File: src/rtl/mips_pkg.sv
// Shared MIPS-32 pipeline types and encodings; pure declarations, no timing.
// Opcode/funct constants are what ID uses to derive the class flags fed to the hazard unit.
package mips_pkg;

    typedef enum logic {
        MD_IDLE = 1'b0,
        MD_BUSY = 1'b1
    } md_state_t;

    localparam logic [4:0] REG_ZERO = 5'd0;

    localparam logic [5:0] OP_SPECIAL = 6'h00;
    localparam logic [5:0] OP_J       = 6'h02;
    localparam logic [5:0] OP_JAL     = 6'h03;
    localparam logic [5:0] OP_LW      = 6'h23;

    localparam logic [5:0] FN_JR    = 6'h08;
    localparam logic [5:0] FN_MFHI  = 6'h10;
    localparam logic [5:0] FN_MFLO  = 6'h12;
    localparam logic [5:0] FN_MULT  = 6'h18;
    localparam logic [5:0] FN_MULTU = 6'h19;
    localparam logic [5:0] FN_DIV   = 6'h1A;
    localparam logic [5:0] FN_DIVU  = 6'h1B;

    // Snapshot of the instruction currently occupying EX.
    typedef struct packed {
        logic       valid;
        logic       wr_en;
        logic [4:0] wr_reg;
        logic       is_load;
    } ex_entry_t;

    // A source read hits a destination only when it is really read.
    function automatic logic src_hit(input logic uses, input logic [4:0] src,
                                     input logic [4:0] dst);
        return uses && (src == dst);
    endfunction

endpackage

File: src/rtl/pipeline_hazard_ctrl_if.sv
// ID-stage decode fields and EX resolve in, IF/ID/EX pipeline controls out.
// master = decode/pipeline side driving the fields, slave = hazard controller.
interface pipeline_hazard_ctrl_if;
    logic       id_valid;
    logic [4:0] id_rs;
    logic [4:0] id_rt;
    logic       id_uses_rs;
    logic       id_uses_rt;
    logic       id_wr_en;
    logic [4:0] id_wr_reg;
    logic       id_is_load;
    logic       id_is_muldiv;
    logic       id_reads_hilo;
    logic       id_is_jump;
    logic       ex_branch_taken;

    logic       stall;
    logic       jump_cs;
    logic       flush_ifid;
    logic       bubble_idex;
    logic       muldiv_start;
    logic       md_busy;

    modport master (
        output id_valid, id_rs, id_rt, id_uses_rs, id_uses_rt, id_wr_en, id_wr_reg,
               id_is_load, id_is_muldiv, id_reads_hilo, id_is_jump, ex_branch_taken,
        input  stall, jump_cs, flush_ifid, bubble_idex, muldiv_start, md_busy
    );

    modport slave (
        input  id_valid, id_rs, id_rt, id_uses_rs, id_uses_rt, id_wr_en, id_wr_reg,
               id_is_load, id_is_muldiv, id_reads_hilo, id_is_jump, ex_branch_taken,
        output stall, jump_cs, flush_ifid, bubble_idex, muldiv_start, md_busy
    );
endinterface

File: src/rtl/muldiv_seq.sv
// MUL/DIV occupancy sequencer: md_busy rises the cycle after start and stays high MULDIV_LAT cycles.
// No backpressure; start while busy is ignored since the hazard unit never issues one then.
module muldiv_seq
    import mips_pkg::*;
#(
    parameter int MULDIV_LAT = 4,
    parameter int CNT_W      = 4
) (
    input  logic clk,
    input  logic rst_n,
    input  logic start,
    output logic md_busy
);

    md_state_t        state_q, state_d;
    logic [CNT_W-1:0] cnt_q, cnt_d;

    always_ff @(posedge clk or negedge rst_n) begin
        if (!rst_n) begin
            state_q <= MD_IDLE;
            cnt_q   <= '0;
        end else begin
            state_q <= state_d;
            cnt_q   <= cnt_d;
        end
    end

    always_comb begin
        state_d = state_q;
        cnt_d   = cnt_q;
        case (state_q)
            MD_IDLE: begin
                if (start) begin
                    state_d = MD_BUSY;
                    cnt_d   = CNT_W'(MULDIV_LAT - 1);
                end
            end
            MD_BUSY: begin
                if (cnt_q == '0) begin
                    state_d = MD_IDLE;
                end else begin
                    cnt_d = cnt_q - CNT_W'(1);
                end
            end
            default: begin
                state_d = MD_IDLE;
                cnt_d   = '0;
            end
        endcase
    end

    assign md_busy = (state_q == MD_BUSY);

endmodule

File: src/rtl/pipeline_hazard_ctrl.sv
// 5-stage MIPS hazard/control sequencer: same-cycle stall/redirect/flush decisions from ID + EX state.
// Stalls hold IF/ID and bubble ID/EX on load-use or MUL/DIV interlock; a taken branch overrides everything.
module pipeline_hazard_ctrl
    import mips_pkg::*;
#(
    parameter int MULDIV_LAT = 4,
    parameter int CNT_W      = 4
) (
    input  logic                   clk,
    input  logic                   rst_n,
    pipeline_hazard_ctrl_if.slave  hz
);

    ex_entry_t ex_q;
    logic      md_busy_w;
    logic      load_use;
    logic      md_hazard;
    logic      issue;
    logic      stall_c, jump_cs_c, flush_ifid_c, bubble_idex_c;

    // Forwarding covers ALU results; only a load still in EX is too late to forward.
    assign load_use = hz.id_valid & ex_q.valid & ex_q.is_load & ex_q.wr_en
                    & (ex_q.wr_reg != REG_ZERO)
                    & (src_hit(hz.id_uses_rs, hz.id_rs, ex_q.wr_reg)
                     | src_hit(hz.id_uses_rt, hz.id_rt, ex_q.wr_reg));

    assign md_hazard = hz.id_valid & md_busy_w & (hz.id_is_muldiv | hz.id_reads_hilo);

    always_comb begin
        stall_c       = 1'b0;
        jump_cs_c     = 1'b0;
        flush_ifid_c  = 1'b0;
        bubble_idex_c = 1'b0;
        if (hz.ex_branch_taken) begin
            jump_cs_c     = 1'b1;
            flush_ifid_c  = 1'b1;
            bubble_idex_c = 1'b1;
        end else if (load_use || md_hazard) begin
            stall_c       = 1'b1;
            bubble_idex_c = 1'b1;
        end else if (hz.id_valid && hz.id_is_jump) begin
            jump_cs_c    = 1'b1;
            flush_ifid_c = 1'b1;
        end
    end

    assign issue = hz.id_valid & ~stall_c & ~hz.ex_branch_taken;

    always_ff @(posedge clk or negedge rst_n) begin
        if (!rst_n) begin
            ex_q <= '0;
        end else if (issue) begin
            ex_q.valid   <= 1'b1;
            ex_q.wr_en   <= hz.id_wr_en;
            ex_q.wr_reg  <= hz.id_wr_reg;
            ex_q.is_load <= hz.id_is_load;
        end else begin
            ex_q.valid <= 1'b0;
        end
    end

    muldiv_seq #(
        .MULDIV_LAT (MULDIV_LAT),
        .CNT_W      (CNT_W)
    ) u_muldiv_seq (
        .clk     (clk),
        .rst_n   (rst_n),
        .start   (hz.muldiv_start),
        .md_busy (md_busy_w)
    );

    assign hz.stall        = stall_c;
    assign hz.jump_cs      = jump_cs_c;
    assign hz.flush_ifid   = flush_ifid_c;
    assign hz.bubble_idex  = bubble_idex_c;
    assign hz.muldiv_start = issue & hz.id_is_muldiv;
    assign hz.md_busy      = md_busy_w;

endmodule

File: src/flat_wrapper.sv
// flat-port wrapper written by rule: the top's interface ports become plain ports
module pipeline_hazard_ctrl_flat import mips_pkg::*;
#(
    parameter int MULDIV_LAT = 4,
    parameter int CNT_W      = 4
)
  (clk, rst_n, hz_id_valid, hz_id_rs, hz_id_rt, hz_id_uses_rs, hz_id_uses_rt, hz_id_wr_en, hz_id_wr_reg, hz_id_is_load, hz_id_is_muldiv, hz_id_reads_hilo, hz_id_is_jump, hz_ex_branch_taken, hz_stall, hz_jump_cs, hz_flush_ifid, hz_bubble_idex, hz_muldiv_start, hz_md_busy);
  pipeline_hazard_ctrl_if hz_i ();
  input  logic clk;
  input  logic rst_n;
  input wire logic [$bits(hz_i.id_valid)-1:0] hz_id_valid;
  input wire logic [$bits(hz_i.id_rs)-1:0] hz_id_rs;
  input wire logic [$bits(hz_i.id_rt)-1:0] hz_id_rt;
  input wire logic [$bits(hz_i.id_uses_rs)-1:0] hz_id_uses_rs;
  input wire logic [$bits(hz_i.id_uses_rt)-1:0] hz_id_uses_rt;
  input wire logic [$bits(hz_i.id_wr_en)-1:0] hz_id_wr_en;
  input wire logic [$bits(hz_i.id_wr_reg)-1:0] hz_id_wr_reg;
  input wire logic [$bits(hz_i.id_is_load)-1:0] hz_id_is_load;
  input wire logic [$bits(hz_i.id_is_muldiv)-1:0] hz_id_is_muldiv;
  input wire logic [$bits(hz_i.id_reads_hilo)-1:0] hz_id_reads_hilo;
  input wire logic [$bits(hz_i.id_is_jump)-1:0] hz_id_is_jump;
  input wire logic [$bits(hz_i.ex_branch_taken)-1:0] hz_ex_branch_taken;
  output wire logic [$bits(hz_i.stall)-1:0] hz_stall;
  output wire logic [$bits(hz_i.jump_cs)-1:0] hz_jump_cs;
  output wire logic [$bits(hz_i.flush_ifid)-1:0] hz_flush_ifid;
  output wire logic [$bits(hz_i.bubble_idex)-1:0] hz_bubble_idex;
  output wire logic [$bits(hz_i.muldiv_start)-1:0] hz_muldiv_start;
  output wire logic [$bits(hz_i.md_busy)-1:0] hz_md_busy;
  assign hz_i.id_valid = hz_id_valid;
  assign hz_i.id_rs = hz_id_rs;
  assign hz_i.id_rt = hz_id_rt;
  assign hz_i.id_uses_rs = hz_id_uses_rs;
  assign hz_i.id_uses_rt = hz_id_uses_rt;
  assign hz_i.id_wr_en = hz_id_wr_en;
  assign hz_i.id_wr_reg = hz_id_wr_reg;
  assign hz_i.id_is_load = hz_id_is_load;
  assign hz_i.id_is_muldiv = hz_id_is_muldiv;
  assign hz_i.id_reads_hilo = hz_id_reads_hilo;
  assign hz_i.id_is_jump = hz_id_is_jump;
  assign hz_i.ex_branch_taken = hz_ex_branch_taken;
  assign hz_stall = hz_i.stall;
  assign hz_jump_cs = hz_i.jump_cs;
  assign hz_flush_ifid = hz_i.flush_ifid;
  assign hz_bubble_idex = hz_i.bubble_idex;
  assign hz_muldiv_start = hz_i.muldiv_start;
  assign hz_md_busy = hz_i.md_busy;
  pipeline_hazard_ctrl #(.MULDIV_LAT(MULDIV_LAT), .CNT_W(CNT_W)) u_core (.clk(clk), .rst_n(rst_n), .hz(hz_i));
endmodule
File: config.mk
export PLATFORM = asap7
export DESIGN_NAME = pipeline_hazard_ctrl_flat
export DESIGN_NICKNAME = d
export VERILOG_FILES = /design/src/rtl/mips_pkg.sv /design/src/rtl/pipeline_hazard_ctrl_if.sv /design/src/rtl/muldiv_seq.sv /design/src/rtl/pipeline_hazard_ctrl.sv /design/src/flat_wrapper.sv
export SDC_FILE = /design/constraint.sdc
export NUM_CORES = 1
export LEC_CHECK = 0
export BUFFER_PORTS_ARGS = -buffer_cell BUFx4_ASAP7_75t_R
export CAP_MARGIN = 20
export CORE_MARGIN = 3
export CORE_UTILIZATION = 45
export CORNER = BC
export CTS_CLUSTER_SIZE = 12
export DETAILED_ROUTE_END_ITERATION = 10
export GPL_TIMING_DRIVEN = 0
export PLACE_DENSITY = 0.72
export SLEW_MARGIN = 20
export SYNTH_ARGS = -nofsm -noshare
export SYNTH_HDL_FRONTEND = slang
export SYNTH_SLANG_ARGS = --single-unit
File: constraint.sdc
# times in ps, capacitances in fF
create_clock -name clk -period 495 [get_ports clk]
set_input_delay 24.75 -clock clk [delete_from_list [all_inputs] [get_ports clk]]
set_output_delay 24.75 -clock clk [all_outputs]
set_load 0.5 [all_outputs]
==> results of run 1 <==
==> cell usage after synthesis, types with 2 or more instances <==
| cell | n |
|---|---|
| DFFASRHQNx1 | 13 |
| INVx1 | 11 |
| XOR2x2 | 10 |
| OA21x2 | 9 |
| NAND2x1 | 8 |
| AND2x2 | 5 |
| AO21x1 | 4 |
| OA211x2 | 3 |
| OR3x1 | 3 |
| AND4x1 | 2 |
| BUFx2 | 2 |
| NOR2x1 | 2 |
| OAI21x1 | 2 |
==> power by group through the flow <==
stage | combinational (uW) | sequential (uW) | clock (uW)
after floorplan | 71.9 | 67.8 | 0
after CTS | 91.3 | 68.7 | 23.4
after detailed placement | 90.9 | 69.7 | 0
final | 90.8 | 68.7 | 23.3
after global routing | 95.0 | 69.7 | 24.7
after global placement | 89.8 | 69.3 | 0
==> through the flow <==
step / utilization (%) / std cells / power (uW) / hold WS [ps] / instance area (um^2)
floorplan: - / 94 / 140 / 7.85 / 12.1
global placement: 70.6 / 159 / 159 / 34.5 / 16.3
detailed placement: 70.6 / 159 / 161 / 34.4 / 16.3
CTS: 72.2 / 164 / 183 / 5.06 / 16.6
global route: 72.2 / 164 / 189 / 4.60 / 16.6
finish: 72.2 / 164 / 183 / 3.73 / 16.6
==> sequential cells by signal, indices dropped and copies added, names as in the netlist <==
register / flops
u_core.u_muldiv_seq.cnt_q: 4
u_core.u_muldiv_seq.md_busy: 1
u_core.ex_q: 8
==> cells by family after synthesis <==
| logic type | Yosys count | synth area share (%) |
|---|---|---|
| buf+inv | 14 | 6.16 |
| simple gates | 24 | 18.9 |
| xor+xnor | 10 | 13.8 |
| flops | 13 | 42.5 |
| compound gates | 20 | 18.2 |
| other cells | 1 | 0.377 |
==> routing by layer <==
metal,track usage (%),up-vias
M1,-,353
M2,6.54,465
M3,4.16,52
M4,2.21,15
M5,1.64,2
M6,0,0
M7,0,-
==> worst max-delay path, cell delays in order, from the launching register on <==
cell and delay (ps):
DFFASRHQNx1 55, XOR2x2 31, AND4x1 24, AOI22x1 11, OAI21x1 30, OR2x2 25, INVx1 6, BUFx4 18
==> final cells by class <==
type | instances | area [um^2]
well taps | 34 | 0.991
flip-flops and latches | 13 | 4.93
tie cells | 13 | 0.569
plain buffers | 3 | 0.233
fillers | 125 | 6.42
repair buffers | 32 | 3.24
inverters | 11 | 0.481
multi-input cells | 54 | 5.90
clock buffers | 4 | 0.292
==> placed cells by master (no fill, tap or decap) <==
cell type	n
AND4x1	2
INVx1	11
OA211x2	3
OR3x1	3
AO32x1	1
AOI22x1	1
NAND2x1	8
DFFASRHQNx1	13
XOR2x2	10
NOR2x1	2
OR5x1	1
BUFx2	7
AND2x2	5
AND5x1	1
AO21x1	4
OAI21x1	2
BUFx3	1
BUFx4	31
TIEHIx1	13
OA21x2	9
OR2x2	1
AND3x1	1
==> worst paths after layout <==
kind	end	slack, ps
max in group asynchronous	u_core.u_muldiv_seq.cnt_q[3]$_DFFE_PN0P_	477
worst max-delay path	hz_muldiv_start	239
worst max register to register	u_core.ex_q[6]$_DFFE_PN0P_	282
worst min register to register	u_core.ex_q[6]$_DFFE_PN0P_	49
min in group clk	u_core.ex_q[3]$_DFFE_PN0P_	12
worst min-delay path	u_core.ex_q[3]$_DFFE_PN0P_	4
==> repair_timing <==
item	in CTS	in global routing
hold endpoints to repair	13	0
setup buffers	0	0
hold buffers	1	0
==> metrics.cfg, run 1 <==
[sta]
slew_headroom_pct = 82.6
post-route-period-util_pct = 51.7
fin_crit_ps = 256
finalSetupViolations = 0
rsz0062_at_grt = false
hold_violations = 0
fmax_mhz = 3910
fin_skew_ps = 1.81
max_slew.worst_pin.slew_ps = 55.7
drv_slew = 0
fin_setup_tns_ps = 0
setup_ws_ps = 239

[floorplan]
row_count = 17
start_util_pct = 50.3
dieHeight_um = 11.1
die-area_um2 = 123
ios = 32
die_w_um = 11.1
coreArea_um2 = 23.1

[global_route]
grt_usage_pct = 2.90
grt_pass1_vias = 888
grt_start_max_net_pins = 14
grt_overflow = 0
grt_pass1_wl_um = 444

[cells_and_area]
drive_above_1_share_pct = 51.5
areaGrowthSynthToFinish_pct = 43.5
nets = 157
num_antenna_cells = 0

[power_and_ir_drop]
p_switching_uw = 59.9
switching_share_pct = 32.8
p_per_area_nw_per_um2 = 11000
p_comb_share_pct = 49.7
vdd_ir_drop_max_mv = 4.08
power_leakage_uw = 0.00933
pwr-share-clk_pct = 12.7
p_seq_share_pct = 37.6
p_int_uw = 123

[synthesis]
yosysWarnings = 1
netlist_instances = 82
ys_ff_latch = 13
synthTopCellsByArea = DFFASRHQNx1, XOR2x2, OA21x2
syn_area_um2 = 11.6
synth_area_leader_cell = DFFASRHQNx1
ys_types = 21
synth_top_cell_area_share_pct = 42.5
async_reset_ff_share_pct = 100
ys.flop_type = DFFASRHQNx1
yosysSeqAreaShare_pct = 42.5
avgSynthCellArea_um2 = 0.141

[detailed_routing]
finalWirelength_um = 284
m4_wirelength_um = 44
drtIter0Drc = 23
detail-route-antenna-nets = 0
wl_per_cell_um = 1.73
viasPerCell = 5.41
wl_m2_um = 116
drc = 0
drt_pre_antenna_iters = 2
wl_m3_um = 98
num_vias = 887

[place]
place_ws_ps = 274
place_hpwl_um = 250
port_buffers = 31
place.gp.congestion = 0.470

[critical_path]
rr_worst_depth = 6
crit_fanout = 8
crit_required_ps = 470
end_kind = output pin
regToRegStartpoint = u_core.ex_q[4]$_DFFE_PN0P_
cp-start-kind = flip-flop
critPathKind = flip-flop to output pin
worstPathArrival_ps = 231
crit_path_start = u_core.ex_q[4]$_DFFE_PN0P_

[clock_network]
cts-resized-gates = 0
clock_latency_ps = 30
cts_buffer_depth = 2
clkSinkCount = 13
clock-root-buffer = BUFx2
cts_buffers = 3
cts.clk_slew.worst_paths_ps = 17
cts_htree_levels = 1
cts_tree = done

[run_status]
outcome = completed

[worst_hold_path]
hold_path.class = input pin to asynchronous set/reset pin

[run]
drv_cap = 0

No activity file was read; power rests on OpenSTA's default activity.
==> run 2: changes to the inputs <==
Settings changed: ABC_AREA set to 1, PLACE_DENSITY 0.72 to 0.73.
Clock period 495 ps to 210 ps, I/O delays scaled along.
==> run 2 against run 1 <==
Against the previous run: the flow now finishes with violations (negative setup slack); die area rose by 10%; cell count increased by 23%; sequential share of layout area decreased by 5.9 points; register-to-register slack worse by 280 ps; largest power group unchanged; clock power is 130% higher.
==> metrics.cfg, run 2 <==
[floorplan]
dieHeight_um = 11.6
die-area_um2 = 135
ios = 32
die_w_um = 11.6
start_util_pct = 49.9
coreArea_um2 = 28.5
row_count = 19

[clock_network]
cts_buffers = 3
cts_htree_levels = 1
clkSinkCount = 13
clock_latency_ps = 30
cts_buffer_depth = 2
clock-root-buffer = BUFx2
cts.clk_slew.worst_paths_ps = 17
cts_tree = done

[synthesis]
netlist_top_cells_count = NOR2x1, DFFASRHQNx1, XNOR2x2
ys_types = 23
yosysMostFrequentCell = NOR2x1
synthAdderAreaFrac_pct = 0
netlist_instances = 99
synth_top_cell_area_share_pct = 34.6
ys.flop_type = DFFASRHQNx1
synth_area_leader_cell = DFFASRHQNx1
async_reset_ff_share_pct = 100
syn_area_um2 = 14.2
synth_comb_area_leader = simple AND/OR/NAND/NOR gates
avgSynthCellArea_um2 = 0.144
yosysWarnings = 1
ys_ff_latch = 13
synth_xor_area_share_pct = 11.3
synth_compound_area_share_pct = 13.8
synthTopCellsByArea = DFFASRHQNx1, NOR2x1, XNOR2x2
yosys.area_share.simple_pct = 33.9
yosysSeqAreaShare_pct = 34.6

[critical_path]
cpPeakStageDelay_ps = 52
rrSetupSlack_ps = -2
regToRegStartpoint = u_core.ex_q[5]$_DFFE_PN0P_
path_delay_family = simple AND/OR/NAND/NOR gates
rr_worst_depth = 10
crit_fanout = 5
worstPathArrival_ps = 228
worst_path_max_delay_cell = DFFASRHQNx1
r2r-end = u_core.u_muldiv_seq.cnt_q[3]$_DFFE_PN0P_
critPathKind = flip-flop to flip-flop
crit_chain = XNOR2x2 -> NOR2x2 -> NAND3x2 -> NAND2x2 -> AOI21x1 -> BUFx6f -> NAND3x2 -> OAI21x1 -> NOR2x1 -> NOR2x1
crit_buf_inv = 1
crit_required_ps = 227
cp-start-kind = flip-flop
end_kind = flip-flop

[place]
port_buffers = 31
place_hpwl_um = 272
dp.cells = 180
place.gp.congestion = 0.464

[global_route]
grt_start_max_net_pins = 16
busiest_layer = M2
grt_overflow = 0
grt_pass1_vias = 1021
use_m3_pct = 4.95
grt_use_m4_pct = 1.96
grt_usage_pct = 2.93
grt_pass1_wl_um = 502
use_m2_pct = 5.81

[worst_hold_path]
min-delay-start = hz_id_wr_reg[4]
hold_path.class = input pin to flip-flop
worstHoldEndpoint = u_core.ex_q[5]$_DFFE_PN0P_
worstHoldPathCells = 3

[run]
drv_cap = 0

[detailed_routing]
drtIter0Drc = 9
finalWirelength_um = 320
detail-route-antenna-nets = 0
viasPerCell = 5.04
num_vias = 1014
drt_pre_antenna_iters = 2
wl_per_cell_um = 1.59
drc = 0

[sta]
setup_ws_ps = -1.83
fin_crit_ps = 212
whs_ps = 8.48
hold_violations = 0
fin_skew_ps = 1.86
max_slew.worst_pin.slew_ps = 43.7
drv_slew = 0
slew_headroom_pct = 86.3
fmax_mhz = 4720
post-route-period-util_pct = 101
rsz0062_at_grt = true
finalSetupViolations = 4

[run_status]
outcome = complete, but fails checks
violations = negative setup slack

[power_and_ir_drop]
switching_share_pct = 40.6
p_switching_uw = 222
vdd_ir_drop_max_mv = 12.6
p_comb_share_pct = 58.1
p_seq_share_pct = 32.0
p_int_uw = 325
pwr-share-clk_pct = 10.0
p_per_area_nw_per_um2 = 26300
total_power_uw = 547
power_leakage_uw = 0.0117

[cells_and_area]
largest_register = u_core.ex_q
areaGrowthSynthToFinish_pct = 45.9
fillers = 158
mostFrequentLayoutCells = BUFx4, NOR2x1, BUFx2, DFFASRHQNx1, TIEHIx1
drive_above_1_share_pct = 52.8
nets = 190
final_cells = 201
num_antenna_cells = 0
mostFrequentLayoutCell = BUFx4
largest_reg_flops = 8

run 2: cell types whose count changed in the layout (fill, tap and decap cells not counted), sizes merged, moves of 2 or more:
| cell | previous run | this run |
|---|---|---|
| XOR2 | 10 | 0 |
| INV | 11 | 13 |
| OA21 | 9 | 2 |
| AOI21 | 0 | 5 |
| NOR2 | 2 | 26 |
| XNOR2 | 0 | 10 |
| AND4 | 2 | 0 |
| OR3 | 3 | 0 |
| AND2 | 5 | 2 |
| NAND3 | 0 | 5 |
| OA211 | 3 | 1 |
| AO21 | 4 | 9 |
| NAND2 | 8 | 5 |
| BUF | 39 | 54 |
run 2: timing repair:
action | in CTS | in global routing
pin swaps | 8 | 3
hold endpoints to repair | 20 | 0
setup buffers | 9 | 1
setup endpoints to repair | 16 | 17
hold buffers | 9 | 0
gates resized for setup | 1 | 4
cloned | 0 | 0
run 2: routing by layer:
layer | wire, um | share of wire (%) | vias up
M7 | 0 | 0 | -
M6 | 0 | 0 | 0
M5 | 30 | 9.4 | 0
M4 | 40 | 13 | 17
M3 | 138 | 43 | 59
M2 | 110 | 34 | 518
M1 | - | - | 420
run 2: logic make-up (layout without fill, tap and decap cells):
family,count (synthesis),after routing
DFF,13,13
AOI/OAI and AO/OA,19,19
other,1,13
and+or+nand+nor,41,41
xor gates and xnor gates,10,10
buffers and inverters,15,67
run 2: layout make-up:
class | count | area, um^2 | share of cell area [%]
multi-input cells | 70 | 8.40 | 40.4
flip-flops and latches | 13 | 4.93 | 23.7
repair buffers | 50 | 4.83 | 23.2
well taps | 38 | 1.11 | 5.33
inverters | 13 | 0.656 | 3.16
tie cells | 13 | 0.569 | 2.74
clock buffers | 4 | 0.292 | 1.40
run 2: power groups by stage:
stage	Clock (uW)	Sequential (uW)	Combinational [uW]
2_1_floorplan	0	177	233
3_3_place_gp	0	181	279
3_5_place_dp	0	182	282
4_1_cts	54.9	174	318
5_1_grt	57.9	178	333
6_report	54.6	175	317
run 2: worst max-delay path by stage:
| stage | startpoint | slack [ps] | cells after the start | end |
|---|---|---|---|---|
| 5_1_grt | u_core.ex_q[2]$_DFFE_PN0P_ | -13 | 10 | u_core.u_muldiv_seq.cnt_q[3]$_DFFE_PN0P_ |
| 4_1_cts | u_core.ex_q[5]$_DFFE_PN0P_ | -3 | 10 | u_core.u_muldiv_seq.cnt_q[1]$_DFFE_PN0P_ |
| 3_5_place_dp | u_core.ex_q[2]$_DFFE_PN0P_ | -11 | 10 | u_core.ex_q[4]$_DFFE_PN0P_ |
| 6_report | u_core.ex_q[5]$_DFFE_PN0P_ | -2 | 10 | u_core.u_muldiv_seq.cnt_q[3]$_DFFE_PN0P_ |
| 2_1_floorplan | u_core.ex_q[2]$_DFFE_PN0P_ | 0.6 | 10 | u_core.ex_q[3]$_DFFE_PN0P_ |
| 3_3_place_gp | u_core.ex_q[3]$_DFFE_PN0P_ | -9 | 10 | u_core.ex_q[3]$_DFFE_PN0P_ |
run 2: worst register-to-register path, stage delays in order, from the launching register on:
cell         delay, ps
DFFASRHQNx1         52
XNOR2x2             28
NOR2x2              10
NAND3x2             15
NAND2x2              8
AOI21x1             12
BUFx6f              17
NAND3x2              9
OAI21x1             24
NOR2x1              14
NOR2x1              10
run 2: per-stage QoR:
step / setup WS (ps) / instance area [um^2] / util, % / TNS (ps)
5_1_grt: -13.3 / 20.8 / 72.8 / -86.4
3_5_place_dp: -10.8 / 19.0 / 66.7 / -60.6
4_1_cts: -2.76 / 20.6 / 72.3 / -9.45
2_1_floorplan: 0.631 / 14.8 / - / 0
6_report: -1.83 / 20.8 / 72.8 / -5.49
3_3_place_gp: -8.64 / 19.0 / 66.7 / -35.1
==> run 3: changes to the inputs <==
Settings changed: CORE_UTILIZATION 45 to 47, PLACE_DENSITY 0.73 to 0.76.
==> run 3 against run 2 <==
Against the previous run: the run still ends with negative setup slack unresolved; core utilization is 0.92 points higher; clock-buffer cell count stayed put; hold slack worse by 2.3 ps; non-clock buffer count is 1 lower; power is 1.7% lower; final area is 0.70% lower; first-iteration DRC count is 11% higher; highest routed layer unchanged.
==> metrics.cfg, run 3 (same netlist as run 2, synthesis figures left out) <==
[detailed_routing]
wl_m2_um = 121
drt_pre_antenna_iters = 2
detail-route-antenna-nets = 0
finalWirelength_um = 322
wl_m3_um = 125
viasPerCell = 5.03
wl_per_cell_um = 1.61
drc = 0
drtIter0Drc = 10
m4_wirelength_um = 32
num_vias = 1005

[critical_path]
crit_required_ps = 227
worstPathArrival_ps = 231
end_kind = flip-flop
rrSetupSlack_ps = -4
cp-start-kind = flip-flop
crit_fanout = 5
critPathKind = flip-flop to flip-flop

[run_status]
outcome = complete, but fails checks
violations = negative setup slack

[cells_and_area]
largest_reg_flops = 8
largest_register = u_core.ex_q
mostFrequentLayoutCells = BUFx4, NOR2x1, BUFx2, DFFASRHQNx1, TIEHIx1
nets = 189
areaGrowthSynthToFinish_pct = 44.8
mostFrequentLayoutCell = BUFx4
final_cells = 200
num_antenna_cells = 0
drive_above_1_share_pct = 52.5

[sta]
fin_skew_ps = 1.90
finalSetupViolations = 4
whs_ps = 6.18
fmax_mhz = 4670
slew_headroom_pct = 86.8
max_slew.worst_pin.slew_ps = 42.4
hold_violations = 0
post-route-period-util_pct = 102
setup_ws_ps = -4.13
drv_slew = 0
fin_crit_ps = 214
fin_setup_tns_ps = -13.5
rsz0062_at_grt = true

[floorplan]
coreArea_um2 = 28.0
die_w_um = 11.5
dieHeight_um = 11.5
start_util_pct = 50.9
row_count = 19
die-area_um2 = 132
ios = 32

[global_route]
grt_pass1_wl_um = 510
grt_start_max_net_pins = 16
grt_overflow = 0
grt_usage_pct = 3.04
grt_pass1_vias = 1051

[place]
place.gp.congestion = 0.462
port_buffers = 31
place_hpwl_um = 273
dp.cells = 180

[clock_network]
cts_htree_levels = 1
cts_buffer_depth = 2
clock-root-buffer = BUFx2
cts.clk_slew.worst_paths_ps = 17
cts_tree = done
cts_buffers = 3
clock_latency_ps = 30
clkSinkCount = 13

[power_and_ir_drop]
power_leakage_uw = 0.0115
vdd_ir_drop_max_mv = 13.4
p_per_area_nw_per_um2 = 26000
total_power_uw = 537

[run]
drv_cap = 0

[worst_hold_path]
hold_path.class = input pin to flip-flop

-- run 3: cell count changes in the layout (fill, tap and decap cells not counted) --
cell / previous run / this run
BUFx6f: 1 / 0
-- run 3: area by class of cell --
| type | count | area (um^2) |
|---|---|---|
| repair buffers | 49 | 4.68 |
| tie cells | 13 | 0.569 |
| flip-flops and latches | 13 | 4.93 |
| clock buffers | 4 | 0.292 |
| fillers | 145 | 7.35 |
| well taps | 38 | 1.11 |
| multi-input cells | 70 | 8.40 |
| inverters | 13 | 0.656 |
-- run 3: worst paths after layout --
kind                                                  from                                  endpoint  cells after the start
max in group asynchronous                            rst_n                u_core.ex_q[3]$_DFFE_PN0P_                      3
min in group asynchronous                            rst_n  u_core.u_muldiv_seq.cnt_q[1]$_DFFE_PN0P_                      3
worst min register to register  u_core.ex_q[6]$_DFFE_PN0P_                u_core.ex_q[6]$_DFFE_PN0P_                      2
worst max register to register  u_core.ex_q[4]$_DFFE_PN0P_  u_core.u_muldiv_seq.cnt_q[3]$_DFFE_PN0P_                     10
worst max-delay path            u_core.ex_q[4]$_DFFE_PN0P_  u_core.u_muldiv_seq.cnt_q[3]$_DFFE_PN0P_                     10
worst min-delay path                       hz_id_is_muldiv     u_core.u_muldiv_seq.md_busy$_DFF_PN0_                      3
-- run 3: report_power, final --
part | leakage (uW) | switching (uW) | internal, uW | total [uW]
clock | 0.000174 | 29.7 | 25.3 | 55.0
combinational | 0.00984 | 150 | 159 | 309
sequential | 0.00151 | 39.9 | 133 | 173
-- run 3: repair_timing --
| item | in CTS | in global routing |
|---|---|---|
| hold buffers | 9 | 0 |
| resized for setup | 1 | 4 |
| endpoints found under the setup margin | 16 | 16 |
| setup buffers | 8 | 1 |
| hold endpoints to repair | 20 | 0 |
| pin swaps | 13 | 1 |
-- run 3: per-stage QoR --
step	setup WS, ps	cell area (um^2)	utilization, %
after floorplan	0.631	14.8	-
after global placement	-8.53	19.0	68.1
after detailed placement	-9.72	19.0	68.1
after CTS	-1.86	20.5	73.2
after global routing	-12.1	20.6	73.7
final	-4.13	20.6	73.7
-- run 3: routing by layer --
layer  GRT usage, %  vias to the layer above  share of wire, %
M5             2.74                        0                13
M4             1.60                       18               9.9
M6                0                        0                 0
M2             6.10                      529                38
M3             4.79                       40                39
M1                -                      418                 -
M7                0                        -                 0
-- run 3: critical path, stage by stage, from the launching register on --
cell	delay (ps)
DFFASRHQNx1	52
XNOR2x2	27
NOR2x2	11
NAND3x2	15
NAND2x2	8
AOI21x1	13
BUFx3	18
NAND3x2	10
OAI21x1	23
NOR2x1	13
NOR2x1	10
